$ cat src/rtl/instruction_fetch_pkg.sv
// Shared core definitions: default widths, the NOP encoding and the fetch FSM states.
// The branch/signal decoder imports the same package.
package instruction_fetch_pkg;

    localparam int CORE_PC_WIDTH    = 7;
    localparam int CORE_INSTR_WIDTH = 16;

    localparam logic [CORE_INSTR_WIDTH-1:0] NOP = 16'h0000;

    typedef enum logic [0:0] {
        S_PRIME = 1'b0,
        S_RUN   = 1'b1
    } fetch_state_e;

endpackage

$ cat src/rtl/instruction_fetch_program_counter.sv
// Fetch program counter: holds the address the ROM is reading and selects the next one
// (hold on stall, jump on an accepted branch, otherwise increment with natural wrap).
module instruction_fetch_program_counter #(
    parameter int                  PC_WIDTH     = 7,
    parameter logic [PC_WIDTH-1:0] RESET_VECTOR = PC_WIDTH'(0)
) (
    input  logic                Clock,
    input  logic                Reset,
    input  logic                i_run,
    input  logic                i_stall,
    input  logic                i_branch,
    input  logic [PC_WIDTH-1:0] i_branch_dir,
    output logic [PC_WIDTH-1:0] o_fetch_pc,
    output logic [PC_WIDTH-1:0] o_next_pc
);

    logic [PC_WIDTH-1:0] r_fetch_pc;
    logic [PC_WIDTH-1:0] w_next_pc;

    // Next-address select; while priming the ROM re-reads the current address.
    always_comb begin
        w_next_pc = r_fetch_pc;
        if (!i_run) begin
            w_next_pc = r_fetch_pc;
        end else if (i_stall) begin
            w_next_pc = r_fetch_pc;
        end else if (i_branch) begin
            w_next_pc = i_branch_dir;
        end else begin
            w_next_pc = r_fetch_pc + PC_WIDTH'(1);
        end
    end

    // PC register tracks the address presented to the ROM every edge.
    always_ff @(posedge Clock or posedge Reset) begin
        if (Reset) begin
            r_fetch_pc <= RESET_VECTOR;
        end else begin
            r_fetch_pc <= w_next_pc;
        end
    end

    assign o_fetch_pc = r_fetch_pc;
    assign o_next_pc  = w_next_pc;

endmodule

$ cat src/rtl/instruction_fetch.sv
// Fetch stage: primes the synchronous ROM after reset, registers one instruction per cycle,
// and turns an accepted branch into a single bubble that squashes the wrong-path word.
module instruction_fetch
    import instruction_fetch_pkg::*;
#(
    parameter int                  PC_WIDTH     = CORE_PC_WIDTH,
    parameter int                  INSTR_WIDTH  = CORE_INSTR_WIDTH,
    parameter logic [PC_WIDTH-1:0] RESET_VECTOR = PC_WIDTH'(0)
) (
    input  logic                   Clock,
    input  logic                   Reset,
    input  logic                   iStall,
    input  logic                   iBranch_taken,
    input  logic [PC_WIDTH-1:0]    iBranch_dir,
    output logic [PC_WIDTH-1:0]    oRom_addr,
    input  logic [INSTR_WIDTH-1:0] iRom_data,
    output logic [INSTR_WIDTH-1:0] oInstruction,
    output logic                   oInstr_valid,
    output logic [PC_WIDTH-1:0]    oPC
);

    fetch_state_e        r_state;
    fetch_state_e        w_state_next;
    logic                w_run;
    logic                w_branch;
    logic [PC_WIDTH-1:0] w_fetch_pc;

    assign w_run = (r_state == S_RUN);
    // A branch only counts for a real instruction that is not being held.
    assign w_branch = iBranch_taken & oInstr_valid & ~iStall;

    instruction_fetch_program_counter #(
        .PC_WIDTH     (PC_WIDTH),
        .RESET_VECTOR (RESET_VECTOR)
    ) u_program_counter (
        .Clock        (Clock),
        .Reset        (Reset),
        .i_run        (w_run),
        .i_stall      (iStall),
        .i_branch     (w_branch),
        .i_branch_dir (iBranch_dir),
        .o_fetch_pc   (w_fetch_pc),
        .o_next_pc    (oRom_addr)
    );

    // Fetch FSM state register.
    always_ff @(posedge Clock or posedge Reset) begin
        if (Reset) begin
            r_state <= S_PRIME;
        end else begin
            r_state <= w_state_next;
        end
    end

    // Fetch FSM next state: one priming cycle, then run until reset.
    always_comb begin
        w_state_next = r_state;
        case (r_state)
            S_PRIME: w_state_next = S_RUN;
            S_RUN:   w_state_next = S_RUN;
            default: w_state_next = S_PRIME;
        endcase
    end

    // Instruction register: hold on stall, bubble on branch, else capture the ROM word.
    always_ff @(posedge Clock or posedge Reset) begin
        if (Reset) begin
            oInstruction <= INSTR_WIDTH'(NOP);
            oInstr_valid <= 1'b0;
            oPC          <= PC_WIDTH'(0);
        end else if (!w_run) begin
            oInstruction <= oInstruction;
            oInstr_valid <= oInstr_valid;
            oPC          <= oPC;
        end else if (iStall) begin
            oInstruction <= oInstruction;
            oInstr_valid <= oInstr_valid;
            oPC          <= oPC;
        end else if (w_branch) begin
            oInstruction <= INSTR_WIDTH'(NOP);
            oInstr_valid <= 1'b0;
            oPC          <= PC_WIDTH'(0);
        end else begin
            oInstruction <= iRom_data;
            oInstr_valid <= 1'b1;
            oPC          <= w_fetch_pc;
        end
    end

endmodule

$ cat config.mk
export PLATFORM = ihp-sg13g2
export DESIGN_NAME = instruction_fetch
export DESIGN_NICKNAME = d
export VERILOG_FILES = /design/src/rtl/instruction_fetch_pkg.sv /design/src/rtl/instruction_fetch_program_counter.sv /design/src/rtl/instruction_fetch.sv
export SDC_FILE = /design/constraint.sdc
export NUM_CORES = 1
export LEC_CHECK = 0
export BUFFER_PORTS_ARGS = -buffer_cell sg13g2_buf_2
export CAP_MARGIN = 20
export CORE_AREA = 17 17 81 110
export DETAILED_ROUTE_END_ITERATION = 8
export DIE_AREA = 0 0 98 127
export GPL_TIMING_DRIVEN = 0
export PLACE_DENSITY = 0.8
export REMOVE_ABC_BUFFERS = 1
export SETUP_SLACK_MARGIN = 0.15
export SLEW_MARGIN = 20
export SYNTH_ARGS = -nofsm -noshare
export SYNTH_HDL_FRONTEND = slang
export SYNTH_SLANG_ARGS = --single-unit
$ cat constraint.sdc
create_clock -name Clock -period 1.55 [get_ports Clock]
set_clock_uncertainty 0.2 [all_clocks]
set_input_delay 0.31 -clock Clock [delete_from_list [all_inputs] [get_ports Clock]]
set_output_delay 0.31 -clock Clock [all_outputs]
set_load 0.03 [all_outputs]
# Word-level counts from Yosys, hierarchy flattened
# Index checks and enable logic that the tools add are counted.
dict set report classes {
  n_reduce_logical 1
  muxes 6
  n_addsub 1
  bitwise_logic 3
}
# cell count
set ops {}
lappend ops {{7-bit 2-to-1 mux} 4}
lappend ops {{16-bit 2-to-1 mux} 1}
lappend ops {{7-bit by 1-bit adder with 7-bit output, second input constant} 1}
lappend ops {{1-bit bitwise AND} 2}
lappend ops {{2-bit AND reduction} 1}
lappend ops {{1-bit 2-to-1 mux} 1}
lappend ops {{1-bit NOT} 1}
dict set report word_totals {
  elab_cells 16
  register_bits 32
  output_inout_bits 31
  inputBits 27
}

# Depth between registers and ports, before layout
# Gate-level depths: netlist of the first run.
dict set report depth {
  word_depth 5
  ltp_mapped 5
  depth_no_buf 4
}

# Cells and area by module
# Synthesis of the first run repeated with hierarchy kept, for this count alone.
dict set report unflattened {
  hier_cells 163
  hier_area_um2 2648.9
}
# module instances seq_area_each_um2 area_per_inst_um2 cells_per_inst
set by_module_without_submodules {}
lappend by_module_without_submodules {instruction_fetch 1 1224.7 1843.4 107}
lappend by_module_without_submodules {instruction_fetch_program_counter 1 342.9 805.5 56}

# Worst setup path before layout of the first run
# No wires, ideal clock.
dict set report synth_path {
  kind {input port to output port}
  from {input iBranch_taken}
  to {output oRom_addr[4]}
  path_stages 5
  slack_ns 0.119
  arrival_ns 0.921
  t_required_ns 1.040
  n_path_buf 1
  cell_sequence {and2_1 > buf_2 > nor3_1 > a21oi_1 > o21ai_1}
}
dict set report synth_via {
  elab_chain_cells 5
}
# item line
set synth_rtl {}
lappend synth_rtl {{start: declaration} instruction_fetch.sv:13} ;# input logic iBranch_taken,
lappend synth_rtl {{1-bit bitwise AND (2 in a row)} instruction_fetch.sv:30} ;# assign w_branch = iBranch_taken & oInstr_valid & ~iStall;
lappend synth_rtl {{7-bit 2-to-1 mux} instruction_fetch_program_counter.sv:27} ;# end else if (i_branch) begin
lappend synth_rtl {{7-bit 2-to-1 mux} instruction_fetch_program_counter.sv:25} ;# end else if (i_stall) begin
lappend synth_rtl {{7-bit 2-to-1 mux} instruction_fetch_program_counter.sv:23} ;# if (!i_run) begin
lappend synth_rtl {{end: declaration} instruction_fetch.sv:15} ;# output logic [PC_WIDTH-1:0] oRom_addr,
# Every way passes these cells.

# Final worst setup path of the first run
dict set report layout_path {
  from {input iStall}
  to {output oRom_addr[0]}
}
dict set report layout_via {
  elab_chain_cells 5
}
# item line
set layout_rtl {}
lappend layout_rtl {{start: declaration} instruction_fetch.sv:12} ;# input logic iStall,
lappend layout_rtl {{1-bit NOT (no source line)} n/a}
lappend layout_rtl {{1-bit bitwise AND} instruction_fetch.sv:30}
lappend layout_rtl {{7-bit 2-to-1 mux} instruction_fetch_program_counter.sv:27}
lappend layout_rtl {{7-bit 2-to-1 mux (*)} instruction_fetch_program_counter.sv:25}
lappend layout_rtl {{7-bit 2-to-1 mux (*)} instruction_fetch_program_counter.sv:23}
# Mark *: on every way between the ends. The rest lies on a longest branch, timed or not.

==> results of run 1 <==
[stage by stage]
step                utilization [%]  worst slack (ps)  setup TNS, ps
floorplan                         -              -202           -313
global placement               50.6              -631          -6530
detailed placement             52.7              -418          -1320
CTS                            60.5             -65.8           -167
global route                   61.7              -130           -684
finish                         61.7             -71.9           -178
[sequential cells by signal (all words and copies together), names as in the netlist]
signal,count
u_program_counter.o_fetch_pc,7
r_state,1
oPC,7
oInstruction,16
oInstr_valid,1
[area by class of cell]
| type | instances | area [µm²] |
|---|---|---|
| fillers | 302 | 2200 |
| flip-flops and latches | 32 | 1580 |
| repair buffers | 93 | 998 |
| multi-input cells | 67 | 686 |
| inverters | 27 | 147 |
| clock buffers | 9 | 131 |
| tie cells | 1 | 7.26 |
[placed cells by master (no fill, tap or decap)]
cell / count
dfrbpq_1: 26
buf_2: 66
inv_1: 27
buf_1: 18
nor2b_2: 1
nand2_2: 2
o21ai_1: 11
nand2b_1: 4
nor2_1: 1
a21oi_1: 5
or4_1: 1
and3_1: 1
nand4_1: 1
a21oi_2: 1
tiehi: 1
nor2_2: 1
buf_4: 10
nand2_1: 1
nor3_1: 2
buf_16: 3
a22oi_1: 25
nand3_1: 7
buf_8: 5
and2_2: 1
a21o_1: 1
nand2b_2: 1
dfrbpq_2: 6
[per-layer routing]
layer	up-vias	part of all wire [%]	track usage, %
Metal1	681	-	-
Metal2	612	52	17.6
Metal3	42	45	11.4
Metal4	0	3.5	0.478
Metal5	-	0	0
[cells by family after synthesis]
group	share of synthesized area, %
compound gates	17.6
buf+inv	10.0
flops	62.9
simple gates	9.17
other cells	0.291
[how the worst min path moves through the flow]
| stage | depth (start not counted) | endpoint | slack [ps] |
|---|---|---|---|
| floorplan | 2 | oPC[6]$_DFFE_PP0P_ | 90 |
| global placement | 2 | oPC[5]$_DFFE_PP0P_ | 90 |
| detailed placement | 2 | oPC[0]$_DFFE_PP0P_ | 90 |
| CTS | 3 | oInstruction[6]$_DFFE_PP0P_ | 60 |
| global route | 3 | oInstruction[11]$_DFFE_PP0P_ | 60 |
| finish | 3 | oInstruction[11]$_DFFE_PP0P_ | 70 |
[power by group through the flow]
stage,Combinational [mW],Clock (mW),Sequential (mW)
floorplan,0.219,0,1.53
global placement,0.513,0,1.44
detailed placement,0.534,0,1.44
CTS,0.607,0.396,1.43
global route,0.689,0.436,1.45
finish,0.635,0.393,1.44
[critical path: stages]
cell      delay, ps
buf_16           60
nand2b_2        110
buf_8            90
buf_16           70
nor2_2           60
buf_8            80
buf_16           60
a22oi_1          60
o21ai_1          60
buf_2           150
[repair_timing]
item                       in CTS  in global routing
setup endpoints to repair       8                 12
resized for setup              33                 10
setup buffers                  14                  5
pin swaps                       9                  3
==> key figures, run 1 <==
Floorplan
  • Die Ht: 127 µm
  • Core footprint: 0.00575 mm²
  • DIE AREA: 0.0124 mm²
  • Row count: 24
  • Ports: 58
  • Starting density of the core: 43.4%
  • Die X: 98 µm
  • Tap Cells: 0

CTS
  • Clk sinks: 32
  • Hold_buf cts: 0
  • CTS tree: done
  • Root cell of the clock tree: buf_4
  • Max Root-Sink Buffers: 2
  • CTS Buf Count: 9
  • Worst skew pair latency: approximately 220 ps
  • H-tree Lvls: 3
  • CTS clock-pin slew for the worst setup and hold paths: 30 ps

Worst setup path
  • R2R depth: 10
  • Setup CP Type: input port to primary output
  • Reg2reg start: r_state$_DFF_PP0_
  • CP Max Fanout: 4
  • Kind of start point of the critical path: input port
  • Reg-to-reg endpoint: oPC[4]$_DFFE_PP0P_
  • Worst Setup SP: iStall
  • R2r setup slk: roughly 220 ps
  • CP arrival: 1110 ps
  • Kind of end point of the critical path: primary output
  • Critical Path End: oRom_addr[0]
  • CP required: 1040 ps

STA
  • Final hold violations: 0
  • RSZ-0062 raised after global routing: true
  • Max frequency: around 620 MHz
  • Max Slew Vio Count: 0
  • Period utilization: 105%
  • Crit path time final: 1620 ps
  • PnR worst setup slack: -71.9 ps
  • Fin Hold WS: between 70 and 80 ps
  • Least-Margin Pin Slew: between 200 and 250 ps
  • Max transition margin: 90.7%
  • Final setup fails: 5
  • Max-fanout violation count: 0

Power and ir drop
  • PD cells: 695 mW/mm²
  • Clock power share: 15.9%
  • Internal Power: 1.82 mW
  • Psw: 0.646 mW
  • Overall power: 2.47 mW
  • IR drop worst, VDD: 4.93 mV
  • Switching share of power: 26.2%
  • Logic gate share of total power: 25.7%
  • Sequential share of power: between 50% and 60%
  • Leakage: 163 nW

Global route
  • Vias in the first global route: 1349
  • First-pass GRT wire length: 9240 µm
  • GRT Overall Usage: under 10%
  • Largest net degree at the start of global routing: 9
  • Initial antenna violation count: 0
  • Overflow after GRT: 0

Final layout
  • Area grow syn2layout: 42.3%
  • Layout cell share with drive strength beyond 1: a little over two fifths
  • Design area: 0.00355 mm²
  • Final Non-Filler Cells: ~230
  • Diodes inserted: 0
  • Net count, final: about 260

Placed design
  • Detailed Place HPWL: roughly 4300 µm
  • RePlAce Congestion: roughly 0.53
  • Port Buffers: 57
  • Dpl cells: about 200
  • Placed Area: 0.00303 mm²

Route
  • Metal3 routed WL: ~2700 µm
  • Vias per inst: 5.83
  • Final wirelength: 6040 µm
  • DRC viols: 0
  • Iteration-0 DRC Markers: between 100 and 150
  • DR WL/cell: 26.4 µm
  • Detail Route Metal4 WL: between 200 and 250 µm
  • Total number of vias: about 1300
  • WL Metal2: 3140 µm
  • Drt pass-1 iters: 4
  • Post-route ant nets: 0

Min path
  • Worst hold-check path type: input port to flip-flop
  • Hold Startpoint: iRom_data[11]

Synth
  • Post-synth top cells: dfrbpq_1, inv_1, a22oi_1, o21ai_1, nand3_1
  • Register area share after synthesis: 62.9%
  • Share of the synthesized area in the top cell type: 62.9%
  • Mapped cell area: 0.00249 mm²
  • Largest area contributor in the netlist: dfrbpq_1
  • Yosys warnings: 1
  • Netlist cell types: 22
  • Count leader, synth: dfrbpq_1
  • Main synth FF type: dfrbpq_1
  • Register bit total from synthesis: 32
  • Post-synthesis average cell area: 18.6 µm²
  • Top post-synthesis cells by area: dfrbpq_1, a22oi_1, inv_1
  • Syn Inst Count: 134

Outcome
  • Failing checks: negative setup slack
  • Status: finished, violations left

Run
  • Max-cap check violation count: 0
Power figures use the tool's default switching activity.
==> run 2, diff against run 1 <==
==> constraint.sdc (replaced) <==
create_clock -name Clock -period 1.6 [get_ports Clock]
set_clock_uncertainty 0.2 [all_clocks]
set_input_delay 0.32 -clock Clock [delete_from_list [all_inputs] [get_ports Clock]]
set_output_delay 0.32 -clock Clock [all_outputs]
set_load 0.1 [all_outputs]
==> run 2 against run 1 <==
The run still ends with negative setup slack unresolved. Clock power down 4%. Design area up 4.9%. Routed wire length up 5.0%. Die area unchanged. Hold slack better by 8.7 ps. Sequential share of layout area down 2.1 points. Utilization up 3.0 points. Sequential power down 3%. Critical path type unchanged.
==> key figures, run 2 (synthesized netlist as in run 1, its figures left out) <==
Worst setup path
  • Setup CP Type: input port to primary output (unchanged)
  • CP arrival: 1190 ps (was 1110 ps)
  • R2R depth: 14 (was 10)
  • CP required: 1080 ps (was 1040 ps)
  • CP Max Fanout: 4 (unchanged)
  • Kind of start point of the critical path: input port (unchanged)
  • Kind of end point of the critical path: primary output (unchanged)

Floorplan
  • Core footprint: 0.00575 mm² (unchanged)
  • Row count: 24 (unchanged)
  • Tap Cells: 0 (unchanged)
  • Die X: 98 µm (unchanged)
  • Ports: 58 (unchanged)
  • Die Ht: 127 µm (unchanged)
  • Starting density of the core: 43.4% (unchanged)
  • DIE AREA: 0.0124 mm² (unchanged)

Route
  • Vias per inst: 5.88 (was 5.83)
  • Post-route ant nets: 0 (unchanged)
  • DRC viols: 0 (unchanged)
  • DR WL/cell: 26.4 µm (about the same)
  • Drt pass-1 iters: 4 (unchanged)
  • Total number of vias: 1411 (was 1335)
  • Iteration-0 DRC Markers: 164 (was 117)
  • Final wirelength: 6340 µm (was 6040 µm)

Outcome
  • Failing checks: negative setup slack (unchanged)
  • Status: finished, violations left (unchanged)

Global route
  • Overflow after GRT: 0 (unchanged)
  • Initial antenna violation count: 0 (unchanged)
  • Vias in the first global route: 1377 (was 1349)
  • GRT Overall Usage: 7.29% (was 7.17%)
  • First-pass GRT wire length: 9330 µm (was 9240 µm)
  • Largest net degree at the start of global routing: 9 (unchanged)

CTS
  • H-tree Lvls: 3 (unchanged)
  • Worst skew pair latency: 220 ps (about the same)
  • Clk sinks: 32 (unchanged)
  • CTS clock-pin slew for the worst setup and hold paths: 40 ps (was 30 ps)
  • CTS tree: done (unchanged)
  • CTS Buf Count: 9 (unchanged)
  • Max Root-Sink Buffers: 2 (unchanged)
  • Root cell of the clock tree: buf_4 (unchanged)

Power and ir drop
  • Clock power share: 12.6% (was 15.9%)
  • IR drop worst, VDD: 13.0 mV (was 4.93 mV)
  • PD cells: 808 mW/mm² (was 695 mW/mm²)
  • Switching share of power: 37.0% (was 26.2%)
  • Psw: 1.11 mW (was 0.646 mW)
  • Internal Power: 1.89 mW (was 1.82 mW)
  • Sequential share of power: 46.5% (was 58.3%)
  • Leakage: 158 nW (was 163 nW)
  • Logic gate share of total power: 40.9% (was 25.7%)
  • Overall power: 3.01 mW (was 2.47 mW)

STA
  • Final TNS setup: -294 ps (was -178 ps)
  • Fin Hold WS: 80.4 ps (was 71.6 ps)
  • PnR worst setup slack: -114 ps (was -71.9 ps)
  • Final setup fails: 6 (was 5)
  • Max transition margin: 90.4% (was 90.7%)
  • Max frequency: 583 MHz
  • Least-Margin Pin Slew: 240 ps (was 234 ps)
  • Max-fanout violation count: 0 (unchanged)
  • Final hold violations: 0 (unchanged)
  • Crit path time final: 1710 ps
  • RSZ-0062 raised after global routing: true (unchanged)
  • Period utilization: 107%
  • Max Slew Vio Count: 0 (unchanged)

Final layout
  • Layout cell share with drive strength beyond 1: 39.6% (was 42.4%)
  • Final Core Density: 64.7% (was 61.7%)
  • Net count, final: 269 (was 258)
  • Area grow syn2layout: 49.2% (was 42.3%)
  • Most frequent cells in the layout: buf_2, buf_1, inv_1 (was buf_2, inv_1, dfrbpq_1)
  • Max FFs per register: 16 (unchanged)
  • Seq. cell area: 0.00158 mm² (unchanged)
  • Largest reg by FF count: oInstruction (unchanged)
  • Diodes inserted: 0 (unchanged)
  • # fillers: 281 (was 302)
  • Design area: 0.00372 mm² (was 0.00355 mm²)
  • Commonest non-fill, non-tap cell in the layout: buf_2 (unchanged)
  • Area occupied by multi-input gates: 691 µm² (was 686 µm²)

Min path
  • Hold-critical path depth: 3 (unchanged)
  • Worst hold-check path type: input port to flip-flop (unchanged)

Placed design
  • Detailed Place HPWL: 4300 µm (unchanged)
  • Port Buffers: 57 (unchanged)
  • Placed Area: 0.00303 mm² (unchanged)
  • RePlAce Congestion: 0.534 (unchanged)

Run
  • Max-cap check violation count: 0 (unchanged)
==> run 2: critical path, stage by stage <==
cell,delay (ps)
buf_16,60
nand2b_2,110
buf_8,90
buf_16,70
nor2_2,60
buf_8,90
buf_16,60
a22oi_1,70
o21ai_1,100
buf_8,160
==> run 2: timing repair <==
item | 4_1_cts | 5_1_grt
hold buffers | 0 | 0
pin swaps | 9 | 8
setup endpoints to repair | 8 | 8
resized for setup | 44 | 13
setup buffers | 21 | 9
==> run 2: worst paths after layout <==
kind	from	endpoint	slack (ps)
min reg2reg	oPC[5]$_DFFE_PP0P_	oPC[5]$_DFFE_PP0P_	100
min in group asynchronous	Reset	u_program_counter.o_fetch_pc[2]$_DFF_PP0_	240
min	iRom_data[1]	oInstruction[1]$_DFFE_PP0P_	80
max	iStall	oRom_addr[0]	-110
max in group asynchronous	Reset	oInstruction[4]$_DFFE_PP0P_	390
max reg2reg	u_program_counter.o_fetch_pc[2]$_DFF_PP0_	u_program_counter.o_fetch_pc[2]$_DFF_PP0_	-40
==> run 2: per-stage QoR <==
step	setup WS [ps]	std cells
2_1_floorplan	-558	127
3_3_place_gp	-702	184
3_5_place_dp	-489	201
4_1_cts	-64.4	231
5_1_grt	-144	240
6_report	-114	240
==> run 2: layer usage <==
metal,vias to the layer above,track usage [%],wire length [µm]
Metal1,703,-,-
Metal4,0,0,431
Metal2,642,18.9,3130
Metal3,66,11.2,2780
Metal5,-,0,0
==> run 2: cell type report <==
class                      count  area share, %
sequential                    32           42.4
tie                            1          0.195
multi-input combinational     67           18.6
inverter                      27           3.95
clock buffer                   9           3.51
timing repair buffer         104           31.3
==> run 2: power groups by stage <==
stage	logic, mW	clock network [mW]	registers (mW)
2_1_floorplan	0.379	0	1.75
3_3_place_gp	0.936	0	1.40
3_5_place_dp	0.956	0	1.40
4_1_cts	1.15	0.384	1.39
5_1_grt	1.28	0.419	1.41
6_report	1.23	0.379	1.40
==> run 3, diff against run 2 <==
==> constraint.sdc (replaced) <==
create_clock -name Clock -period 1.6 [get_ports Clock]
set_clock_uncertainty 0.2 [all_clocks]
set_input_delay 0.48 -clock Clock [delete_from_list [all_inputs] [get_ports Clock]]
set_output_delay 0.48 -clock Clock [all_outputs]
set_load 0.1 [all_outputs]
==> run 3 against run 2 <==
The run still ends with negative setup slack unresolved. Utilization up 3.3 points. Register-to-register slack worse by 290 ps. Sequential cell count is the same. Total power rose by 0.93%. Count of clock-buffer cells in the layout did not move.
==> key figures, run 3 (synthesized netlist as in run 1, its figures left out) <==
Worst setup path
  • Kind of end point of the critical path: flip-flop (was primary output)
  • CP Max Fanout: 4 (unchanged)
  • R2R depth: 17 (was 14)
  • R2r setup slk: -330 ps (was -40 ps)
  • Kind of start point of the critical path: input port (unchanged)
  • Reg-to-reg endpoint: u_program_counter.o_fetch_pc[2]$_DFF_PP0_ (unchanged)
  • Reg2reg start: oInstr_valid$_DFFE_PP0P_ (was u_program_counter.o_fetch_pc[2]$_DFF_PP0_)
  • CP required: 1500 ps (was 1080 ps)
  • Setup CP Type: input port to flip-flop (was input port to primary output)
  • CP arrival: 1950 ps (was 1190 ps)

Final layout
  • # fillers: 251 (was 281)
  • Final Core Density: 68.0% (was 64.7%)
  • Seq. cell area: 0.00157 mm² (was 0.00158 mm²)
  • Area grow syn2layout: 56.8% (was 49.2%)
  • Max FFs per register: 16 (unchanged)
  • Diodes inserted: 0 (unchanged)
  • Final Non-Filler Cells: 244 (was 240)
  • Area occupied by multi-input gates: 700 µm² (was 691 µm²)
  • Most frequent cells in the layout: buf_2, buf_1, dfrbpq_1 (was buf_2, buf_1, inv_1)
  • Net count, final: 273 (was 269)
  • Layout cell share with drive strength beyond 1: 40.6% (was 39.6%)
  • Largest reg by FF count: oInstruction (unchanged)
  • Commonest non-fill, non-tap cell in the layout: buf_2 (unchanged)

Outcome
  • Failing checks: negative setup slack (unchanged)
  • Status: finished, violations left (unchanged)

Global route
  • Global Route Metal3 Usage: 11.6% (was 11.2%)
  • Busiest grt layer: Metal2 (unchanged)
  • Overflow after GRT: 0 (unchanged)
  • GR Layer Usage Metal2: 19.7% (was 18.9%)
  • GRT Overall Usage: 7.65% (was 7.29%)
  • Initial antenna violation count: 0 (unchanged)
  • Vias in the first global route: 1411 (was 1377)
  • Metal4 Track Usage GR: 0.279% (was 0%)
  • First-pass GRT wire length: 9800 µm (was 9330 µm)
  • Largest net degree at the start of global routing: 9 (unchanged)

Power and ir drop
  • Overall power: 3.03 mW (was 3.01 mW)
  • IR drop worst, VDD: 7.10 mV (was 13.0 mV)
  • PD cells: 776 mW/mm² (was 808 mW/mm²)
  • Leakage: 155 nW (was 158 nW)

Floorplan
  • Ports: 58 (unchanged)
  • Core footprint: 0.00575 mm² (unchanged)
  • Starting density of the core: 43.4% (unchanged)
  • Die X: 98 µm (unchanged)
  • Tap Cells: 0 (unchanged)
  • DIE AREA: 0.0124 mm² (unchanged)
  • Row count: 24 (unchanged)
  • Die Ht: 127 µm (unchanged)

CTS
  • CTS clock-pin slew for the worst setup and hold paths: 40 ps (about the same)
  • Max Root-Sink Buffers: 2 (unchanged)
  • Worst skew pair latency: 210 ps (was 220 ps)
  • Clk sinks: 32 (unchanged)
  • CTS Buf Count: 9 (unchanged)
  • CTS tree: done (unchanged)
  • H-tree Lvls: 3 (unchanged)
  • Root cell of the clock tree: buf_4 (unchanged)
  • Hold_buf cts: 0 (unchanged)

STA
  • RSZ-0062 raised after global routing: true (unchanged)
  • Final setup fails: 8 (was 6)
  • Least-Margin Pin Slew: 241 ps (was 240 ps)
  • Final hold violations: 0 (unchanged)
  • Crit path time final: 2050 ps (was 1710 ps)
  • Max transition margin: 90.4% (about the same)
  • Max frequency: 488 MHz (was 583 MHz)
  • Max-fanout violation count: 0 (unchanged)
  • Final TNS setup: -2910 ps (was -294 ps)
  • Period utilization: 128% (was 107%)
  • Max Slew Vio Count: 0 (unchanged)
  • PnR worst setup slack: -449 ps (was -114 ps)

Route
  • Post-route ant nets: 0 (unchanged)
  • Iteration-0 DRC Markers: 230 (was 164)
  • Total number of vias: 1467 (was 1411)
  • DRC viols: 0 (unchanged)
  • Drt pass-1 iters: 4 (unchanged)
  • DR WL/cell: 28.2 µm (was 26.4 µm)
  • Final wirelength: 6880 µm (was 6340 µm)
  • Vias per inst: 6.01 (was 5.88)

Placed design
  • RePlAce Congestion: 0.534 (unchanged)
  • Dpl cells: 201 (unchanged)
  • Port Buffers: 57 (unchanged)
  • Detailed Place HPWL: 4300 µm (unchanged)

Min path
  • Hold Startpoint: oPC[5]$_DFFE_PP0P_ (was iRom_data[1])
  • Worst hold-check path type: flip-flop to flip-flop (was input port to flip-flop)
  • Hold-critical path depth: 2 (was 3)
  • Hold EP: oPC[5]$_DFFE_PP0P_ (was oInstruction[1]$_DFFE_PP0P_)

Run
  • Max-cap check violation count: 0 (unchanged)
-- run 3: cell count changes in the layout (fill, tap and decap cells not counted), sizes merged --
cell,change
buf,+4
-- run 3: how the worst max path moves through the flow --
stage          slack, ps  cells after the start    from                                         to
2_1_floorplan       -730                      4  iStall                               oRom_addr[0]
3_3_place_gp       -1020                      6  iStall                               oRom_addr[0]
3_5_place_dp        -810                     10  iStall                               oRom_addr[0]
4_1_cts             -390                     10  iStall                               oRom_addr[0]
5_1_grt             -510                     20  iStall  u_program_counter.o_fetch_pc[2]$_DFF_PP0_
6_report            -450                     20  iStall  u_program_counter.o_fetch_pc[2]$_DFF_PP0_
-- run 3: final cells by class --
class | instances | share of cell area, %
repair buffers | 108 | 34.5
inverters | 27 | 3.76
clock buffers | 9 | 3.34
tie cells | 1 | 0.186
multi-input cells | 67 | 17.9
flip-flops and latches | 32 | 40.3
-- run 3: per-layer routing --
layer | wire length [µm] | part of all wire [%]
Metal4 | 716 | 10
Metal3 | 2880 | 42
Metal2 | 3270 | 48
Metal5 | 16 | 0.23
-- run 3: repair_timing --
item | in CTS | in global routing
pin swaps | 11 | 8
endpoints found under the setup margin | 28 | 22
gates resized for setup | 55 | 15
cloned | 0 | 0
setup buffers | 25 | 9
-- run 3: worst max-delay path, stage by stage --
cell and delay [ps]:
buf_16 60, nand2b_2 100, buf_8 90, buf_16 80
buf_16 70, a21oi_2 60, nand2b_1 90, o21ai_1 70
buf_1 90, buf_2 80, buf_2 70, buf_2 70
buf_1 70, buf_1 60, buf_1 70, buf_1 80
buf_1 70, buf_1 70, buf_1 60, buf_1 60
-- run 3: power by group --
part | internal (mW) | switching, mW
clock | 0.205 | 0.173
combinational | 0.392 | 0.856
sequential | 1.31 | 0.0967
-- run 3: stage by stage --
step                hold WS (ps)  instance area [µm²]  worst slack, ps
finish                       107                 3910             -449
global placement            88.2                 2910            -1020
floorplan                   88.9                 2390             -727
detailed placement          91.5                 3030             -809
CTS                          106                 3750             -386
global route                 128                 3910             -512
